[config.mk]
export PLATFORM = ihp-sg13g2
export DESIGN_NAME = id_stage_flat
export DESIGN_NICKNAME = d
export VERILOG_FILES = /design/src/rtl/id_stage_pkg.sv /design/src/rtl/id_stage_if.sv /design/src/rtl/id_operand_fwd.sv /design/src/rtl/id_stage.sv /design/src/flat_wrapper.sv
export SDC_FILE = /design/constraint.sdc
export NUM_CORES = 1
export LEC_CHECK = 0
export ABC_CLOCK_PERIOD_IN_PS = 7000
export BUFFER_PORTS_ARGS = -buffer_cell sg13g2_buf_4
export CAP_MARGIN = 20
export CELL_PAD_IN_SITES_DETAIL_PLACEMENT = 0
export CELL_PAD_IN_SITES_GLOBAL_PLACEMENT = 1
export CORE_UTILIZATION = 42
export CTS_CLUSTER_SIZE = 4
export DETAILED_ROUTE_END_ITERATION = 8
export HOLD_SLACK_MARGIN = 0.1
export MAX_ROUTING_LAYER = Metal4
export PLACE_DENSITY = 0.91
export RECOVER_POWER = 100
export SYNTH_ARGS = -nofsm -noshare
export SYNTH_HDL_FRONTEND = slang
export SYNTH_SLANG_ARGS = --single-unit
export TNS_END_PERCENT = 30
[constraint.sdc]
create_clock -name clk -period 7 [get_ports clk]
set_clock_uncertainty 0.1 [all_clocks]
set_input_delay 1.05 -clock clk [delete_from_list [all_inputs] [get_ports clk]]
set_output_delay 1.05 -clock clk [all_outputs]
set_load 0.02 [all_outputs]
[src/rtl/id_stage_pkg.sv]
// Shared decode constants, ALU-op codes and the instruction decoder for the MIPS ID stage.
// The decoder is a pure function so the top stays focused on operand selection and ID/EX control.
package id_stage_pkg;

  localparam logic [5:0] OP_RTYPE = 6'h00;
  localparam logic [5:0] OP_BEQ   = 6'h04;
  localparam logic [5:0] OP_BNE   = 6'h05;
  localparam logic [5:0] OP_ADDIU = 6'h09;
  localparam logic [5:0] OP_ANDI  = 6'h0C;
  localparam logic [5:0] OP_ORI   = 6'h0D;
  localparam logic [5:0] OP_XORI  = 6'h0E;
  localparam logic [5:0] OP_LUI   = 6'h0F;
  localparam logic [5:0] OP_LW    = 6'h23;
  localparam logic [5:0] OP_SW    = 6'h2B;

  localparam logic [5:0] FN_SLL  = 6'h00;
  localparam logic [5:0] FN_SRL  = 6'h02;
  localparam logic [5:0] FN_ADDU = 6'h21;
  localparam logic [5:0] FN_SUBU = 6'h23;
  localparam logic [5:0] FN_AND  = 6'h24;
  localparam logic [5:0] FN_OR   = 6'h25;
  localparam logic [5:0] FN_XOR  = 6'h26;
  localparam logic [5:0] FN_SLT  = 6'h2A;

  localparam logic [31:0] ZERO_WORD = 32'h0000_0000;

  typedef enum logic [3:0] {
    ALU_NOP = 4'd0,
    ALU_ADD = 4'd1,
    ALU_SUB = 4'd2,
    ALU_AND = 4'd3,
    ALU_OR  = 4'd4,
    ALU_XOR = 4'd5,
    ALU_SLT = 4'd6,
    ALU_SLL = 4'd7,
    ALU_SRL = 4'd8
  } alu_op_e;

  typedef enum logic [1:0] {OP1_RS, OP1_SHAMT, OP1_ZERO} opnd1_sel_e;
  typedef enum logic [1:0] {OP2_RT, OP2_SEXT, OP2_ZEXT, OP2_LUI} opnd2_sel_e;

  typedef struct packed {
    alu_op_e    alu_op;
    opnd1_sel_e op1_sel;
    opnd2_sel_e op2_sel;
    logic       rd_rs;
    logic       rd_rt;
    logic       we;
    logic [4:0] waddr;
    logic       mem_read;
    logic       mem_write;
    logic       is_beq;
    logic       is_bne;
  } decode_t;

  // Unknown encodings fall out of the defaults as a valid NOP with no reads and no writes.
  function automatic decode_t decode(input logic [31:0] inst);
    decode_t    d;
    logic [5:0] op;
    logic [5:0] fn;
    op        = inst[31:26];
    fn        = inst[5:0];
    d         = '0;
    d.alu_op  = ALU_NOP;
    d.op1_sel = OP1_RS;
    d.op2_sel = OP2_RT;
    case (op)
      OP_RTYPE: begin
        d.rd_rs = 1'b1;
        d.rd_rt = 1'b1;
        d.we    = 1'b1;
        d.waddr = inst[15:11];
        case (fn)
          FN_ADDU: d.alu_op = ALU_ADD;
          FN_SUBU: d.alu_op = ALU_SUB;
          FN_AND:  d.alu_op = ALU_AND;
          FN_OR:   d.alu_op = ALU_OR;
          FN_XOR:  d.alu_op = ALU_XOR;
          FN_SLT:  d.alu_op = ALU_SLT;
          FN_SLL, FN_SRL: begin
            d.alu_op  = (fn == FN_SLL) ? ALU_SLL : ALU_SRL;
            d.op1_sel = OP1_SHAMT;
            d.rd_rs   = 1'b0;
          end
          default: begin
            d.rd_rs = 1'b0;
            d.rd_rt = 1'b0;
            d.we    = 1'b0;
            d.waddr = 5'd0;
          end
        endcase
      end
      OP_ADDIU, OP_ANDI, OP_ORI, OP_XORI: begin
        d.rd_rs   = 1'b1;
        d.we      = 1'b1;
        d.waddr   = inst[20:16];
        d.op2_sel = (op == OP_ADDIU) ? OP2_SEXT : OP2_ZEXT;
        case (op)
          OP_ADDIU: d.alu_op = ALU_ADD;
          OP_ANDI:  d.alu_op = ALU_AND;
          OP_ORI:   d.alu_op = ALU_OR;
          default:  d.alu_op = ALU_XOR;
        endcase
      end
      OP_LUI: begin
        d.alu_op  = ALU_OR;
        d.op1_sel = OP1_ZERO;
        d.op2_sel = OP2_LUI;
        d.we      = 1'b1;
        d.waddr   = inst[20:16];
      end
      OP_LW: begin
        d.alu_op   = ALU_ADD;
        d.op2_sel  = OP2_SEXT;
        d.rd_rs    = 1'b1;
        d.we       = 1'b1;
        d.waddr    = inst[20:16];
        d.mem_read = 1'b1;
      end
      OP_SW: begin
        d.alu_op    = ALU_ADD;
        d.op2_sel   = OP2_SEXT;
        d.rd_rs     = 1'b1;
        d.rd_rt     = 1'b1;
        d.mem_write = 1'b1;
      end
      OP_BEQ, OP_BNE: begin
        d.rd_rs  = 1'b1;
        d.rd_rt  = 1'b1;
        d.is_beq = (op == OP_BEQ);
        d.is_bne = (op == OP_BNE);
      end
      default: ;
    endcase
    if (d.waddr == 5'd0) d.we = 1'b0;
    return d;
  endfunction

endpackage

[src/rtl/id_stage_if.sv]
// Bundle of every ID-stage signal except clock and reset: IF/ID inputs, register-file
// read ports, EX/MEM forwarding, redirect/stall controls and the ID/EX register outputs.
interface id_stage_if #(
  parameter int PC_W   = 32,
  parameter int DATA_W = 32
);
  logic [PC_W-1:0]   if_pc;
  logic [31:0]       if_inst;
  logic              if_valid;
  logic [4:0]        reg1_addr;
  logic              reg1_read;
  logic [DATA_W-1:0] reg1_data;
  logic [4:0]        reg2_addr;
  logic              reg2_read;
  logic [DATA_W-1:0] reg2_data;
  logic              fwd_ex_we;
  logic [4:0]        fwd_ex_waddr;
  logic [DATA_W-1:0] fwd_ex_wdata;
  logic              fwd_ex_is_load;
  logic              fwd_mem_we;
  logic [4:0]        fwd_mem_waddr;
  logic [DATA_W-1:0] fwd_mem_wdata;
  logic              flush;
  logic              stall_req;
  logic              branch_taken;
  logic [PC_W-1:0]   branch_target;
  logic              idex_valid;
  logic [3:0]        idex_aluop;
  logic [DATA_W-1:0] idex_opnd1;
  logic [DATA_W-1:0] idex_opnd2;
  logic              idex_we;
  logic [4:0]        idex_waddr;
  logic              idex_mem_read;
  logic              idex_mem_write;
  logic [DATA_W-1:0] idex_store_data;

  modport master (
    output if_pc, if_inst, if_valid, reg1_data, reg2_data,
           fwd_ex_we, fwd_ex_waddr, fwd_ex_wdata, fwd_ex_is_load,
           fwd_mem_we, fwd_mem_waddr, fwd_mem_wdata, flush,
    input  reg1_addr, reg1_read, reg2_addr, reg2_read, stall_req, branch_taken, branch_target,
           idex_valid, idex_aluop, idex_opnd1, idex_opnd2, idex_we, idex_waddr,
           idex_mem_read, idex_mem_write, idex_store_data
  );

  modport slave (
    input  if_pc, if_inst, if_valid, reg1_data, reg2_data,
           fwd_ex_we, fwd_ex_waddr, fwd_ex_wdata, fwd_ex_is_load,
           fwd_mem_we, fwd_mem_waddr, fwd_mem_wdata, flush,
    output reg1_addr, reg1_read, reg2_addr, reg2_read, stall_req, branch_taken, branch_target,
           idex_valid, idex_aluop, idex_opnd1, idex_opnd2, idex_we, idex_waddr,
           idex_mem_read, idex_mem_write, idex_store_data
  );
endinterface

[src/rtl/id_operand_fwd.sv]
// Forwarding mux for one register-file read port: EX beats MEM beats register file;
// $0 is never forwarded, and a disabled port yields zero.
module id_operand_fwd #(
  parameter int DATA_W = 32
) (
  input  logic              rd_en_i,
  input  logic [4:0]        addr_i,
  input  logic [DATA_W-1:0] rf_data_i,
  input  logic              ex_we_i,
  input  logic [4:0]        ex_waddr_i,
  input  logic [DATA_W-1:0] ex_wdata_i,
  input  logic              mem_we_i,
  input  logic [4:0]        mem_waddr_i,
  input  logic [DATA_W-1:0] mem_wdata_i,
  output logic [DATA_W-1:0] data_o,
  output logic              ex_hit_o
);
  logic mem_hit;

  // ex_hit_o doubles as the load-use match for this port.
  assign ex_hit_o = rd_en_i & ex_we_i & (ex_waddr_i == addr_i) & (addr_i != 5'd0);
  assign mem_hit  = rd_en_i & mem_we_i & (mem_waddr_i == addr_i) & (addr_i != 5'd0);

  always_comb begin
    if (!rd_en_i)      data_o = '0;
    else if (ex_hit_o) data_o = ex_wdata_i;
    else if (mem_hit)  data_o = mem_wdata_i;
    else               data_o = rf_data_i;
  end

endmodule

[src/rtl/id_stage.sv]
// MIPS instruction-decode stage: decode, operand forwarding, load-use stall, BEQ/BNE
// resolution and the registered ID/EX boundary with flush/stall bubbles.
module id_stage
  import id_stage_pkg::*;
#(
  parameter int PC_W   = 32,
  parameter int DATA_W = 32
) (
  input logic       clk,
  input logic       rst,
  id_stage_if.slave bus
);
  decode_t           dec;
  logic [4:0]        rs_addr, rt_addr, shamt;
  logic [15:0]       imm;
  logic              rd1_en, rd2_en, ex_hit1, ex_hit2, eq, stall;
  logic [DATA_W-1:0] rs_val, rt_val, opnd1, opnd2;
  logic [PC_W-1:0]   br_offset;

  logic              idex_valid_d, idex_valid_q;
  alu_op_e           idex_aluop_d, idex_aluop_q;
  logic [DATA_W-1:0] idex_opnd1_d, idex_opnd1_q;
  logic [DATA_W-1:0] idex_opnd2_d, idex_opnd2_q;
  logic              idex_we_d, idex_we_q;
  logic [4:0]        idex_waddr_d, idex_waddr_q;
  logic              idex_mem_read_d, idex_mem_read_q;
  logic              idex_mem_write_d, idex_mem_write_q;
  logic [DATA_W-1:0] idex_store_data_d, idex_store_data_q;

  assign rs_addr = bus.if_inst[25:21];
  assign rt_addr = bus.if_inst[20:16];
  assign shamt   = bus.if_inst[10:6];
  assign imm     = bus.if_inst[15:0];
  assign dec     = decode(bus.if_inst);

  assign rd1_en        = dec.rd_rs & ~rst;
  assign rd2_en        = dec.rd_rt & ~rst;
  assign bus.reg1_addr = rs_addr;
  assign bus.reg1_read = rd1_en;
  assign bus.reg2_addr = rt_addr;
  assign bus.reg2_read = rd2_en;

  id_operand_fwd #(.DATA_W(DATA_W)) u_fwd_rs (
    .rd_en_i    (rd1_en),
    .addr_i     (rs_addr),
    .rf_data_i  (bus.reg1_data),
    .ex_we_i    (bus.fwd_ex_we),
    .ex_waddr_i (bus.fwd_ex_waddr),
    .ex_wdata_i (bus.fwd_ex_wdata),
    .mem_we_i   (bus.fwd_mem_we),
    .mem_waddr_i(bus.fwd_mem_waddr),
    .mem_wdata_i(bus.fwd_mem_wdata),
    .data_o     (rs_val),
    .ex_hit_o   (ex_hit1)
  );

  id_operand_fwd #(.DATA_W(DATA_W)) u_fwd_rt (
    .rd_en_i    (rd2_en),
    .addr_i     (rt_addr),
    .rf_data_i  (bus.reg2_data),
    .ex_we_i    (bus.fwd_ex_we),
    .ex_waddr_i (bus.fwd_ex_waddr),
    .ex_wdata_i (bus.fwd_ex_wdata),
    .mem_we_i   (bus.fwd_mem_we),
    .mem_waddr_i(bus.fwd_mem_waddr),
    .mem_wdata_i(bus.fwd_mem_wdata),
    .data_o     (rt_val),
    .ex_hit_o   (ex_hit2)
  );

  // A load in EX cannot forward until MEM, so any enabled port that matches it must wait.
  assign stall         = ~rst & bus.if_valid & bus.fwd_ex_is_load & (ex_hit1 | ex_hit2);
  assign bus.stall_req = stall;

  assign eq               = (rs_val == rt_val);
  assign bus.branch_taken = ~rst & bus.if_valid & ~stall & ~bus.flush &
                            ((dec.is_beq & eq) | (dec.is_bne & ~eq));
  assign br_offset         = {{(PC_W-18){imm[15]}}, imm, 2'b00};
  assign bus.branch_target = bus.if_pc + PC_W'(4) + br_offset;

  always_comb begin
    case (dec.op1_sel)
      OP1_SHAMT: opnd1 = {{(DATA_W-5){1'b0}}, shamt};
      OP1_ZERO:  opnd1 = DATA_W'(ZERO_WORD);
      default:   opnd1 = rs_val;
    endcase
    case (dec.op2_sel)
      OP2_SEXT: opnd2 = {{(DATA_W-16){imm[15]}}, imm};
      OP2_ZEXT: opnd2 = {{(DATA_W-16){1'b0}}, imm};
      OP2_LUI:  opnd2 = DATA_W'({imm, 16'h0000});
      default:  opnd2 = rt_val;
    endcase
  end

  always_comb begin
    // NOTE: every _d gets a bubble default first, so no path through this block infers a latch.
    idex_valid_d      = 1'b0;
    idex_aluop_d      = ALU_NOP;
    idex_opnd1_d      = '0;
    idex_opnd2_d      = '0;
    idex_we_d         = 1'b0;
    idex_waddr_d      = 5'd0;
    idex_mem_read_d   = 1'b0;
    idex_mem_write_d  = 1'b0;
    idex_store_data_d = '0;
    if (!bus.flush && !stall && bus.if_valid) begin
      idex_valid_d      = 1'b1;
      idex_aluop_d      = dec.alu_op;
      idex_opnd1_d      = opnd1;
      idex_opnd2_d      = opnd2;
      idex_we_d         = dec.we;
      idex_waddr_d      = dec.waddr;
      idex_mem_read_d   = dec.mem_read;
      idex_mem_write_d  = dec.mem_write;
      idex_store_data_d = rt_val;
    end
  end

  // NOTE: sequential state uses non-blocking assignments so every register samples pre-edge values.
  always_ff @(posedge clk) begin
    if (rst) begin
      idex_valid_q      <= 1'b0;
      idex_aluop_q      <= ALU_NOP;
      idex_opnd1_q      <= '0;
      idex_opnd2_q      <= '0;
      idex_we_q         <= 1'b0;
      idex_waddr_q      <= 5'd0;
      idex_mem_read_q   <= 1'b0;
      idex_mem_write_q  <= 1'b0;
      idex_store_data_q <= '0;
    end else begin
      idex_valid_q      <= idex_valid_d;
      idex_aluop_q      <= idex_aluop_d;
      idex_opnd1_q      <= idex_opnd1_d;
      idex_opnd2_q      <= idex_opnd2_d;
      idex_we_q         <= idex_we_d;
      idex_waddr_q      <= idex_waddr_d;
      idex_mem_read_q   <= idex_mem_read_d;
      idex_mem_write_q  <= idex_mem_write_d;
      idex_store_data_q <= idex_store_data_d;
    end
  end

  assign bus.idex_valid      = idex_valid_q;
  assign bus.idex_aluop      = idex_aluop_q;
  assign bus.idex_opnd1      = idex_opnd1_q;
  assign bus.idex_opnd2      = idex_opnd2_q;
  assign bus.idex_we         = idex_we_q;
  assign bus.idex_waddr      = idex_waddr_q;
  assign bus.idex_mem_read   = idex_mem_read_q;
  assign bus.idex_mem_write  = idex_mem_write_q;
  assign bus.idex_store_data = idex_store_data_q;

endmodule

[src/flat_wrapper.sv]
// flat-port wrapper written by rule: the top's interface ports become plain ports
module id_stage_flat import id_stage_pkg::*;
#(
  parameter int PC_W   = 32,
  parameter int DATA_W = 32
)
  (clk, rst, bus_if_pc, bus_if_inst, bus_if_valid, bus_reg1_data, bus_reg2_data, bus_fwd_ex_we, bus_fwd_ex_waddr, bus_fwd_ex_wdata, bus_fwd_ex_is_load, bus_fwd_mem_we, bus_fwd_mem_waddr, bus_fwd_mem_wdata, bus_flush, bus_reg1_addr, bus_reg1_read, bus_reg2_addr, bus_reg2_read, bus_stall_req, bus_branch_taken, bus_branch_target, bus_idex_valid, bus_idex_aluop, bus_idex_opnd1, bus_idex_opnd2, bus_idex_we, bus_idex_waddr, bus_idex_mem_read, bus_idex_mem_write, bus_idex_store_data);
  id_stage_if #(.PC_W(PC_W), .DATA_W(DATA_W)) bus_i ();
  input logic clk;
  input logic rst;
  input wire logic [$bits(bus_i.if_pc)-1:0] bus_if_pc;
  input wire logic [$bits(bus_i.if_inst)-1:0] bus_if_inst;
  input wire logic [$bits(bus_i.if_valid)-1:0] bus_if_valid;
  input wire logic [$bits(bus_i.reg1_data)-1:0] bus_reg1_data;
  input wire logic [$bits(bus_i.reg2_data)-1:0] bus_reg2_data;
  input wire logic [$bits(bus_i.fwd_ex_we)-1:0] bus_fwd_ex_we;
  input wire logic [$bits(bus_i.fwd_ex_waddr)-1:0] bus_fwd_ex_waddr;
  input wire logic [$bits(bus_i.fwd_ex_wdata)-1:0] bus_fwd_ex_wdata;
  input wire logic [$bits(bus_i.fwd_ex_is_load)-1:0] bus_fwd_ex_is_load;
  input wire logic [$bits(bus_i.fwd_mem_we)-1:0] bus_fwd_mem_we;
  input wire logic [$bits(bus_i.fwd_mem_waddr)-1:0] bus_fwd_mem_waddr;
  input wire logic [$bits(bus_i.fwd_mem_wdata)-1:0] bus_fwd_mem_wdata;
  input wire logic [$bits(bus_i.flush)-1:0] bus_flush;
  output wire logic [$bits(bus_i.reg1_addr)-1:0] bus_reg1_addr;
  output wire logic [$bits(bus_i.reg1_read)-1:0] bus_reg1_read;
  output wire logic [$bits(bus_i.reg2_addr)-1:0] bus_reg2_addr;
  output wire logic [$bits(bus_i.reg2_read)-1:0] bus_reg2_read;
  output wire logic [$bits(bus_i.stall_req)-1:0] bus_stall_req;
  output wire logic [$bits(bus_i.branch_taken)-1:0] bus_branch_taken;
  output wire logic [$bits(bus_i.branch_target)-1:0] bus_branch_target;
  output wire logic [$bits(bus_i.idex_valid)-1:0] bus_idex_valid;
  output wire logic [$bits(bus_i.idex_aluop)-1:0] bus_idex_aluop;
  output wire logic [$bits(bus_i.idex_opnd1)-1:0] bus_idex_opnd1;
  output wire logic [$bits(bus_i.idex_opnd2)-1:0] bus_idex_opnd2;
  output wire logic [$bits(bus_i.idex_we)-1:0] bus_idex_we;
  output wire logic [$bits(bus_i.idex_waddr)-1:0] bus_idex_waddr;
  output wire logic [$bits(bus_i.idex_mem_read)-1:0] bus_idex_mem_read;
  output wire logic [$bits(bus_i.idex_mem_write)-1:0] bus_idex_mem_write;
  output wire logic [$bits(bus_i.idex_store_data)-1:0] bus_idex_store_data;
  assign bus_i.if_pc = bus_if_pc;
  assign bus_i.if_inst = bus_if_inst;
  assign bus_i.if_valid = bus_if_valid;
  assign bus_i.reg1_data = bus_reg1_data;
  assign bus_i.reg2_data = bus_reg2_data;
  assign bus_i.fwd_ex_we = bus_fwd_ex_we;
  assign bus_i.fwd_ex_waddr = bus_fwd_ex_waddr;
  assign bus_i.fwd_ex_wdata = bus_fwd_ex_wdata;
  assign bus_i.fwd_ex_is_load = bus_fwd_ex_is_load;
  assign bus_i.fwd_mem_we = bus_fwd_mem_we;
  assign bus_i.fwd_mem_waddr = bus_fwd_mem_waddr;
  assign bus_i.fwd_mem_wdata = bus_fwd_mem_wdata;
  assign bus_i.flush = bus_flush;
  assign bus_reg1_addr = bus_i.reg1_addr;
  assign bus_reg1_read = bus_i.reg1_read;
  assign bus_reg2_addr = bus_i.reg2_addr;
  assign bus_reg2_read = bus_i.reg2_read;
  assign bus_stall_req = bus_i.stall_req;
  assign bus_branch_taken = bus_i.branch_taken;
  assign bus_branch_target = bus_i.branch_target;
  assign bus_idex_valid = bus_i.idex_valid;
  assign bus_idex_aluop = bus_i.idex_aluop;
  assign bus_idex_opnd1 = bus_i.idex_opnd1;
  assign bus_idex_opnd2 = bus_i.idex_opnd2;
  assign bus_idex_we = bus_i.idex_we;
  assign bus_idex_waddr = bus_i.idex_waddr;
  assign bus_idex_mem_read = bus_i.idex_mem_read;
  assign bus_idex_mem_write = bus_i.idex_mem_write;
  assign bus_idex_store_data = bus_i.idex_store_data;
  id_stage #(.PC_W(PC_W), .DATA_W(DATA_W)) u_core (.clk(clk), .rst(rst), .bus(bus_i));
endmodule
==> metrics.md, run 1 <==
| Metric | Value |
|---|---|
| Setup violations, final | `0` |
| Top FF cell, synth | `dfrbpq_1` |
| Ratio of cells with drive above 1 in the final layout | `14.9%` |
| Power share of the sequential group | `50.8%` |
| Setup Total Neg Slack | `0 ps` |
| Critical path required time | `5850 ps` |
| Slew Limit Fails | `0` |
| Area of the die | `52,600 um^2` |
| CP top delay family | `simple AND/OR/NAND/NOR gates` |
| Failing checks | `fanout limit` |
| Min Hold Slack | `805 ps` |
| CTS Buf Count | `17` |
| Design area | `roughly 21,000 um^2` |
| Synth top area share | `33.6%` |
| Nets | `around 1,800` |
| # DRC | `0` |
| Worst path arrival time | `approximately 4200 ps` |
| Clock power share | `31.9%` |
| Vias | `9,488` |
| Outcome | `finished with violations` |
| Final Cycle Share | `76.8%` |
| Placement Cell Area | `21,400 um^2` |
| Synth Instances | `approximately 1,200` |
| Unique masters post-synth | `37` |
| Logic gate share of total power | `17.3%` |
| CP Capture Point | `bus_branch_taken` |
| Core area | `37,400 um^2` |
| Initial Util | `42.5%` |
| Setup CP Type | `in2out` |
| First-pass GRT wire length | `72,400 um` |
| LEAKAGE | `1.12 uW` |
| Via/cell ratio | `5.83` |
| GRT Util Overall | `16.9%` |
| Start point of the critical path | `bus_if_inst[2]` |
| Internal | `1320 uW` |
| WP buf/inv | `5` |
| Clock-pin slew on the worst setup and hold paths | `30 ps` |
| Final WL | `49,700 um` |
| Fmax | `~190 MHz` |
| Synth area leaders | `dfrbpq_1 (34%), nor2_1 (5.6%), xnor2_1 (5.0%)` |
| Synth warn | `1` |
| Power Total | `1670 uW` |
| Vias in the first global route | `9,603` |
| Hold Path Depth | `2` |
| Pwr dens | `79.1 nW/um^2` |
| CTS Root Cell | `buf_8` |
| Max rail drop VDD | `1.48 mV` |
| Seq/Total Area, Yosys | `33.6%` |
| Die Y-Extent | `about 230 um` |
| RSZ-0062 raised after global routing | `no` |
| Initial DRC Count | `682` |
| Final HPWL DP | `~43,000 um` |
| Switching Share | `20.7%` |
| PortBufs | `around 360` |
| Mapped Area | `15,900 um^2` |
| Die span in x | `around 230 um` |
| Net Switching | `345 uW` |
| Clk buf depth | `2` |
| Most common cell in the netlist | `nor2_1` |
| Cts-stage hold buffer count | `0` |
| CP max-delay cell | `nor3_1` |
| First-pass DRT Iterations | `5` |
| Antenna violations before repair | `0` |
| CP Launch Type | `input pin` |
| TritonCTS Sinks | `109` |
| Area grow syn2layout | `32.8%` |
| Max Cap Viol | `0` |
| CP endpoint kind | `primary output` |
| CTS tree | `done` |
| Max-fanout violation count | `1` |
| H-Tree Depth | `4` |
| Largest stage delay on the critical path | `~360 ps` |
| Largest net degree at the start of global routing | `17` |
| Hold Crit Class | `in2reg` |
| Grt total ovfl | `0` |
| Crit path cell chain | `buf_4 > buf_1 > or2_1 > nand3_1 > a221oi_1 > o21ai_1 > buf_1 > buf_1 > nor3_1 > xnor2_1 > nor4_1 > nand4_1 > nor4_1 > xnor2_1 > nor4_1 > buf_4` |
| Drt wl/cell | `between 30 and 40 um` |
| Avg Cell Area, Syn | `13.6 um^2` |
| Post-route ant nets | `0` |
| Tapcell Cnt | `0` |
| Worst-path fanout max | `8` |
| Yosys reg bits | `109` |
| # rows | `51` |
| Antenna diodes | `0` |
| Post-synth top area cell | `dfrbpq_1` |
| Instance count on the critical path | `16` |
| Hold Vio Cnt, Final | `0` |
| Post-CTS resize count | `0` |
| GPL Wtd Cong | `0.749` |
| Fin crit period | `roughly 5400 ps` |
| Post-CTS setup repair buffer count | `0` |
| Relative slew slack | `78.0%` |
| Ports | `364` |
| Worst slew pin tran | `551 ps` |
| Commonest cells in the netlist | `nor2_1 (122), dfrbpq_1 (109), nand3_1 (86)` |
per-layer routing:
metal | routed length (um) | GRT usage [%] | vias up
Metal1 | - | - | 4812
Metal2 | 26200 | 31.6 | 4409
Metal3 | 21400 | 18.5 | 267
Metal4 | 2130 | 0.249 | 0
Metal5 | 0 | - | -
through the flow:
| stage | setup slack, ps | cells | util [%] |
|---|---|---|---|
| finish | 1620 | 1628 | 56.4 |
| global route | 1290 | 1628 | 56.4 |
| CTS | 1770 | 1628 | 59.4 |
| detailed placement | 1780 | 1608 | 57.3 |
| global placement | 1890 | 1608 | 57.3 |
| floorplan | 2930 | 1273 | - |
flip-flops by register name, indices dropped and copies added, names as in the netlist:
| name | cells |
|---|---|
| u_core.bus.idex_aluop | 4 |
| u_core.bus.idex_mem_read | 1 |
| u_core.bus.idex_mem_write | 1 |
| u_core.bus.idex_opnd1 | 32 |
| u_core.bus.idex_opnd2 | 32 |
| u_core.bus.idex_store_data | 32 |
| u_core.bus.idex_valid | 1 |
| u_core.bus.idex_waddr | 5 |
| u_core.bus.idex_we | 1 |
power by group through the flow:
stage / Sequential, uW / Clock (uW) / Combinational [uW]
2_1_floorplan: 856 / 0 / 167
3_3_place_gp: 855 / 0 / 305
3_5_place_dp: 855 / 0 / 308
4_1_cts: 846 / 539 / 309
5_1_grt: 846 / 559 / 316
6_report: 846 / 533 / 288
final cells by class:
cell class | instances | area [um^2]
Clock buffer | 17 | 749
Sequential cell | 109 | 5340
Multi-Input combinational cell | 865 | 8990
Timing Repair Buffer | 452 | 4800
Clock inverter | 3 | 16.3
Inverter | 73 | 399
Tie cell | 109 | 791
Fill cell | 2228 | 16300
cells in the final DEF, fill, tap and decap left out, drive strengths merged:
| cell type | n |
|---|---|
| nor2b | 45 |
| or2 | 36 |
| nor3 | 57 |
| or4 | 3 |
| a221oi | 25 |
| nand4 | 10 |
| dfrbpq | 109 |
| a21o | 37 |
| or3 | 15 |
| nor2 | 125 |
| a21oi | 60 |
| nand2b | 10 |
| xnor2 | 55 |
| mux2 | 31 |
| and3 | 32 |
| and4 | 2 |
| xor2 | 49 |
| inv | 76 |
| o21ai | 49 |
| tiehi | 109 |
| nor4 | 21 |
| nand2 | 69 |
| buf | 469 |
| and2 | 29 |
| nand3b | 2 |
| a22oi | 17 |
| nand3 | 86 |
worst min path at each step:
stage	startpoint	slack [ps]	endpoint
6_report	bus_if_inst[29]	800	u_core.bus.idex_mem_read$_SDFF_PP0_
5_1_grt	bus_if_inst[29]	770	u_core.bus.idex_mem_read$_SDFF_PP0_
4_1_cts	bus_if_inst[29]	770	u_core.bus.idex_mem_read$_SDFF_PP0_
3_5_place_dp	bus_if_inst[29]	1120	u_core.bus.idex_mem_read$_SDFF_PP0_
3_3_place_gp	bus_if_inst[29]	1110	u_core.bus.idex_mem_read$_SDFF_PP0_
2_1_floorplan	bus_if_inst[16]	1060	u_core.bus.idex_waddr[0]$_SDFF_PP0_
cell families (layout without fill, tap and decap cells):
| family | Yosys count | count (layout) | synth area share (%) |
|---|---|---|---|
| simple gates | 542 | 542 | 31.0 |
| buf+inv | 190 | 545 | 9.51 |
| compound gates | 188 | 188 | 12.8 |
| flops | 109 | 109 | 33.6 |
| xor+xnor | 104 | 104 | 9.51 |
| mux | 31 | 31 | 3.54 |
| other cells | 1 | 109 | 0.0457 |
No activity file was read; power rests on OpenSTA's default activity.
==> run 2: changes to the inputs <==
--- a/config.mk
+++ b/config.mk
@@ -5,17 +5,18 @@
 export SDC_FILE = /design/constraint.sdc
 export NUM_CORES = 1
 export LEC_CHECK = 0
-export ABC_CLOCK_PERIOD_IN_PS = 7000
+export ABC_AREA = 1
+export ABC_CLOCK_PERIOD_IN_PS = 5350
 export BUFFER_PORTS_ARGS = -buffer_cell sg13g2_buf_4
 export CAP_MARGIN = 20
 export CELL_PAD_IN_SITES_DETAIL_PLACEMENT = 0
 export CELL_PAD_IN_SITES_GLOBAL_PLACEMENT = 1
-export CORE_UTILIZATION = 42
+export CORE_UTILIZATION = 38
 export CTS_CLUSTER_SIZE = 4
 export DETAILED_ROUTE_END_ITERATION = 8
 export HOLD_SLACK_MARGIN = 0.1
 export MAX_ROUTING_LAYER = Metal4
-export PLACE_DENSITY = 0.91
+export PLACE_DENSITY = 0.86
 export RECOVER_POWER = 100
 export SYNTH_ARGS = -nofsm -noshare
 export SYNTH_HDL_FRONTEND = slang
==> constraint.sdc (replaced) <==
create_clock -name clk -period 5.35 [get_ports clk]
set_clock_uncertainty 0.1 [all_clocks]
set_input_delay 0.8025 -clock clk [delete_from_list [all_inputs] [get_ports clk]]
set_output_delay 0.8025 -clock clk [all_outputs]
set_load 0.02 [all_outputs]
==> run 2 against run 1 <==
Effect of this change: flip-flop and latch count stayed put; the run still ends with fanout limit unresolved; die area is 2.8% higher; critical path type unchanged; clock power is 31% higher; global-route usage is 0.43 points lower; power is 30% higher.
==> metrics.md, run 2 <==
| Metric | Value |
|---|---|
| Ports | `364 (unchanged)` |
| Seq/Total Area, Yosys | `36.0% (+2.3 points)` |
| Commonest cells in the netlist | `nand2_1 (169), a21oi_1 (148), inv_1 (148)` |
| Post-CTS resize count | `0 (unchanged)` |
| Fin crit period | `4790 ps` |
| Post-route ant nets | `0 (unchanged)` |
| Worst path arrival time | `3890 ps (-340 ps)` |
| CTS tree | `done` |
| Synth Instances | `1,170 (+0.43%)` |
| Grt total ovfl | `0 (unchanged)` |
| Max Cap Viol | `0 (unchanged)` |
| Antenna diodes | `0 (unchanged)` |
| Setup CP Type | `in2out` |
| H-Tree Depth | `4 (unchanged)` |
| Power share of the sequential group | `51.0% (+0.2 points)` |
| GR Layer Usage Metal3 | `19.2% (+0.64 points)` |
| Top FF cell, synth | `dfrbpq_1` |
| Die Y-Extent | `233 um (+1.4%)` |
| Relative slew slack | `80.5% (+2.5 points)` |
| Drt wl/cell | `30.2 um (-1.2%)` |
| Initial Util | `39.0% (-3.4 points)` |
| First-pass DRT Iterations | `5 (unchanged)` |
| CTS Buf Count | `17 (unchanged)` |
| Post-synth top area cell | `dfrbpq_1` |
| Unique masters post-synth | `38 (+2.7%)` |
| Grt Metal4 use | `0.0964% (-0.15 points)` |
| # rows | `51 (unchanged)` |
| PortBufs | `359 (unchanged)` |
| Clk buf depth | `2 (unchanged)` |
| Slew Limit Fails | `0 (unchanged)` |
| Synth area leaders | `dfrbpq_1 (36%), a21oi_1 (9.0%), nand2_1 (8.3%)` |
| Final WL | `49,800 um (+0.20%)` |
| Fmax | `209 MHz` |
| # DRC | `0 (unchanged)` |
| Min Hold Slack | `603 ps (-202 ps)` |
| Vias | `9,123 (-3.8%)` |
| Failing checks | `fanout limit` |
| Nets | `1,859 (+1.3%)` |
| Tapcell Cnt | `0 (unchanged)` |
| Synth warn | `1 (unchanged)` |
| Worst-path fanout max | `8 (unchanged)` |
| TritonCTS Sinks | `109 (unchanged)` |
| Initial DRC Count | `635 (-6.9%)` |
| Hold path start | `bus_if_inst[4]` |
| Cts-stage hold buffer count | `0 (unchanged)` |
| CTS Root Cell | `buf_8` |
| CP Launch Type | `input pin` |
| Hold Vio Cnt, Final | `0 (unchanged)` |
| First-pass GRT wire length | `71,700 um (-0.98%)` |
| CP endpoint kind | `primary output` |
| Synth top area share | `36.0% (+2.3 points)` |
| Setup Total Neg Slack | `0 ps (unchanged)` |
| Post-route setup slack | `562 ps (-1060 ps)` |
| Start point of the critical path | `bus_if_inst[2]` |
| Largest net degree at the start of global routing | `17 (unchanged)` |
| Core area | `38,000 um^2 (+1.7%)` |
| Most Used Layer, Global Route | `Metal2` |
| Final Core Density | `52.8% (-3.6 points)` |
| Antenna violations before repair | `0 (unchanged)` |
| Max-fanout violation count | `1 (unchanged)` |
| Clock power share | `32.2% (+0.3 points)` |
| Setup Slack @ Placement | `753 ps (-1030 ps)` |
| Commonest non-fill, non-tap cell in the layout | `buf_1` |
| Post-CTS setup repair buffer count | `0 (unchanged)` |
| Critical path required time | `4450 ps (-1400 ps)` |
| Pwr dens | `108 nW/um^2 (+37%)` |
| Area grow syn2layout | `35.2%` |
| Hold Crit Class | `in2reg` |
| Most common cell in the netlist | `nand2_1` |
| Most frequent cells in the layout | `buf_1 (214), buf_4 (210), nand2_1 (171)` |
| Yosys reg bits | `109 (unchanged)` |
| GPL Wtd Cong | `0.756 (+0.95%)` |
| Via/cell ratio | `5.53 (-5.2%)` |
| Internal | `1720 uW (+30%)` |
| Clock-pin slew on the worst setup and hold paths | `30 ps (about the same)` |
| Vias in the first global route | `9,379 (-2.3%)` |
| Avg Cell Area, Syn | `12.7 um^2 (-6.9%)` |
| Setup violations, final | `0 (unchanged)` |
| Final Cycle Share | `89.5%` |
| Net Switching | `452 uW (+31%)` |
| Logic gate share of total power | `16.8% (-0.5 points)` |
| RSZ-0062 raised after global routing | `no` |
| GRT Util Overall | `16.5% (-0.43 points)` |
| Die span in x | `233 um (+1.4%)` |
| Worst slew pin tran | `488 ps (-63.0 ps)` |
| Metal2 Usage GRT | `29.5% (-2.1 points)` |
| Switching Share | `20.8% (+0.11 points)` |
| Area of the die | `54,100 um^2 (+2.8%)` |
| Ratio of cells with drive above 1 in the final layout | `15.8% (+0.94 points)` |
| Max rail drop VDD | `2.48 mV (+67%)` |
| Mapped Area | `14,800 um^2 (-6.5%)` |
| Final HPWL DP | `43,300 um (+1.1%)` |
| Outcome | `finished with violations` |
| LEAKAGE | `1.21 uW (+7.9%)` |
-- run 2: power groups by stage --
| stage | registers, uW | logic [uW] | clock network [uW] |
|---|---|---|---|
| 6_report | 1110 | 365 | 699 |
| 5_1_grt | 1110 | 402 | 741 |
| 4_1_cts | 1110 | 401 | 709 |
| 3_5_place_dp | 1120 | 400 | 0 |
| 3_3_place_gp | 1120 | 398 | 0 |
| 2_1_floorplan | 1120 | 198 | 0 |
-- run 2: cell type report --
type / count / area, um^2
clock buffers: 17 / 749
clock inverters: 3 / 16.3
fillers: 2393 / 18000
repair buffers: 424 / 4600
multi-input cells: 833 / 7700
inverters: 156 / 875
flip-flops and latches: 109 / 5340
tie cells: 109 / 791
-- run 2: logic make-up (layout without fill, tap and decap cells) --
kind of cell | after synthesis | after routing | synth area share, %
AND/OR/NAND/NOR | 477 | 477 | 27.0
AO/OA/AOI/OAI | 272 | 272 | 17.0
buffers and inverters | 227 | 600 | 11.7
flip-flops | 109 | 109 | 36.0
XOR/XNOR | 84 | 84 | 8.21
other | 1 | 109 | 0.0489
-- run 2: path summary, 6_finish.rpt --
path,to,slack (ps),cells after the start
worst min-delay path,u_core.bus.idex_opnd2[4]$_SDFF_PP0_,600,3
worst max-delay path,bus_branch_taken,560,24
-- run 2: routing by layer --
| layer | wire [um] | share of wire, % |
|---|---|---|
| Metal2 | 25400 | 51 |
| Metal3 | 22600 | 45 |
| Metal4 | 1770 | 3.6 |
| Metal5 | 0 | 0 |
-- run 2: through the flow --
step                power, uW  area, um^2  instances
floorplan                1320       15600       1278
global placement         1520       20500       1631
detailed placement       1520       20500       1631
CTS                      2220       21200       1651
global route             2250       20100       1651
finish                   2170       20100       1651
-- run 2: critical path, stage by stage --
cell,delay [ps]
buf_4,70
inv_2,60
nand2_2,60
nor4_1,300
nand2_2,120
o21ai_1,60
nor3_1,60
nand2_1,60
nand2_2,80
a21oi_2,110
nand2_1,240
buf_1,210
buf_1,170
buf_1,170
o21ai_1,120
nand2_1,160
xor2_1,150
nor4_2,170
nand2_1,120
nor4_2,160
nand2_2,110
o21ai_1,110
a21oi_1,80
buf_4,110
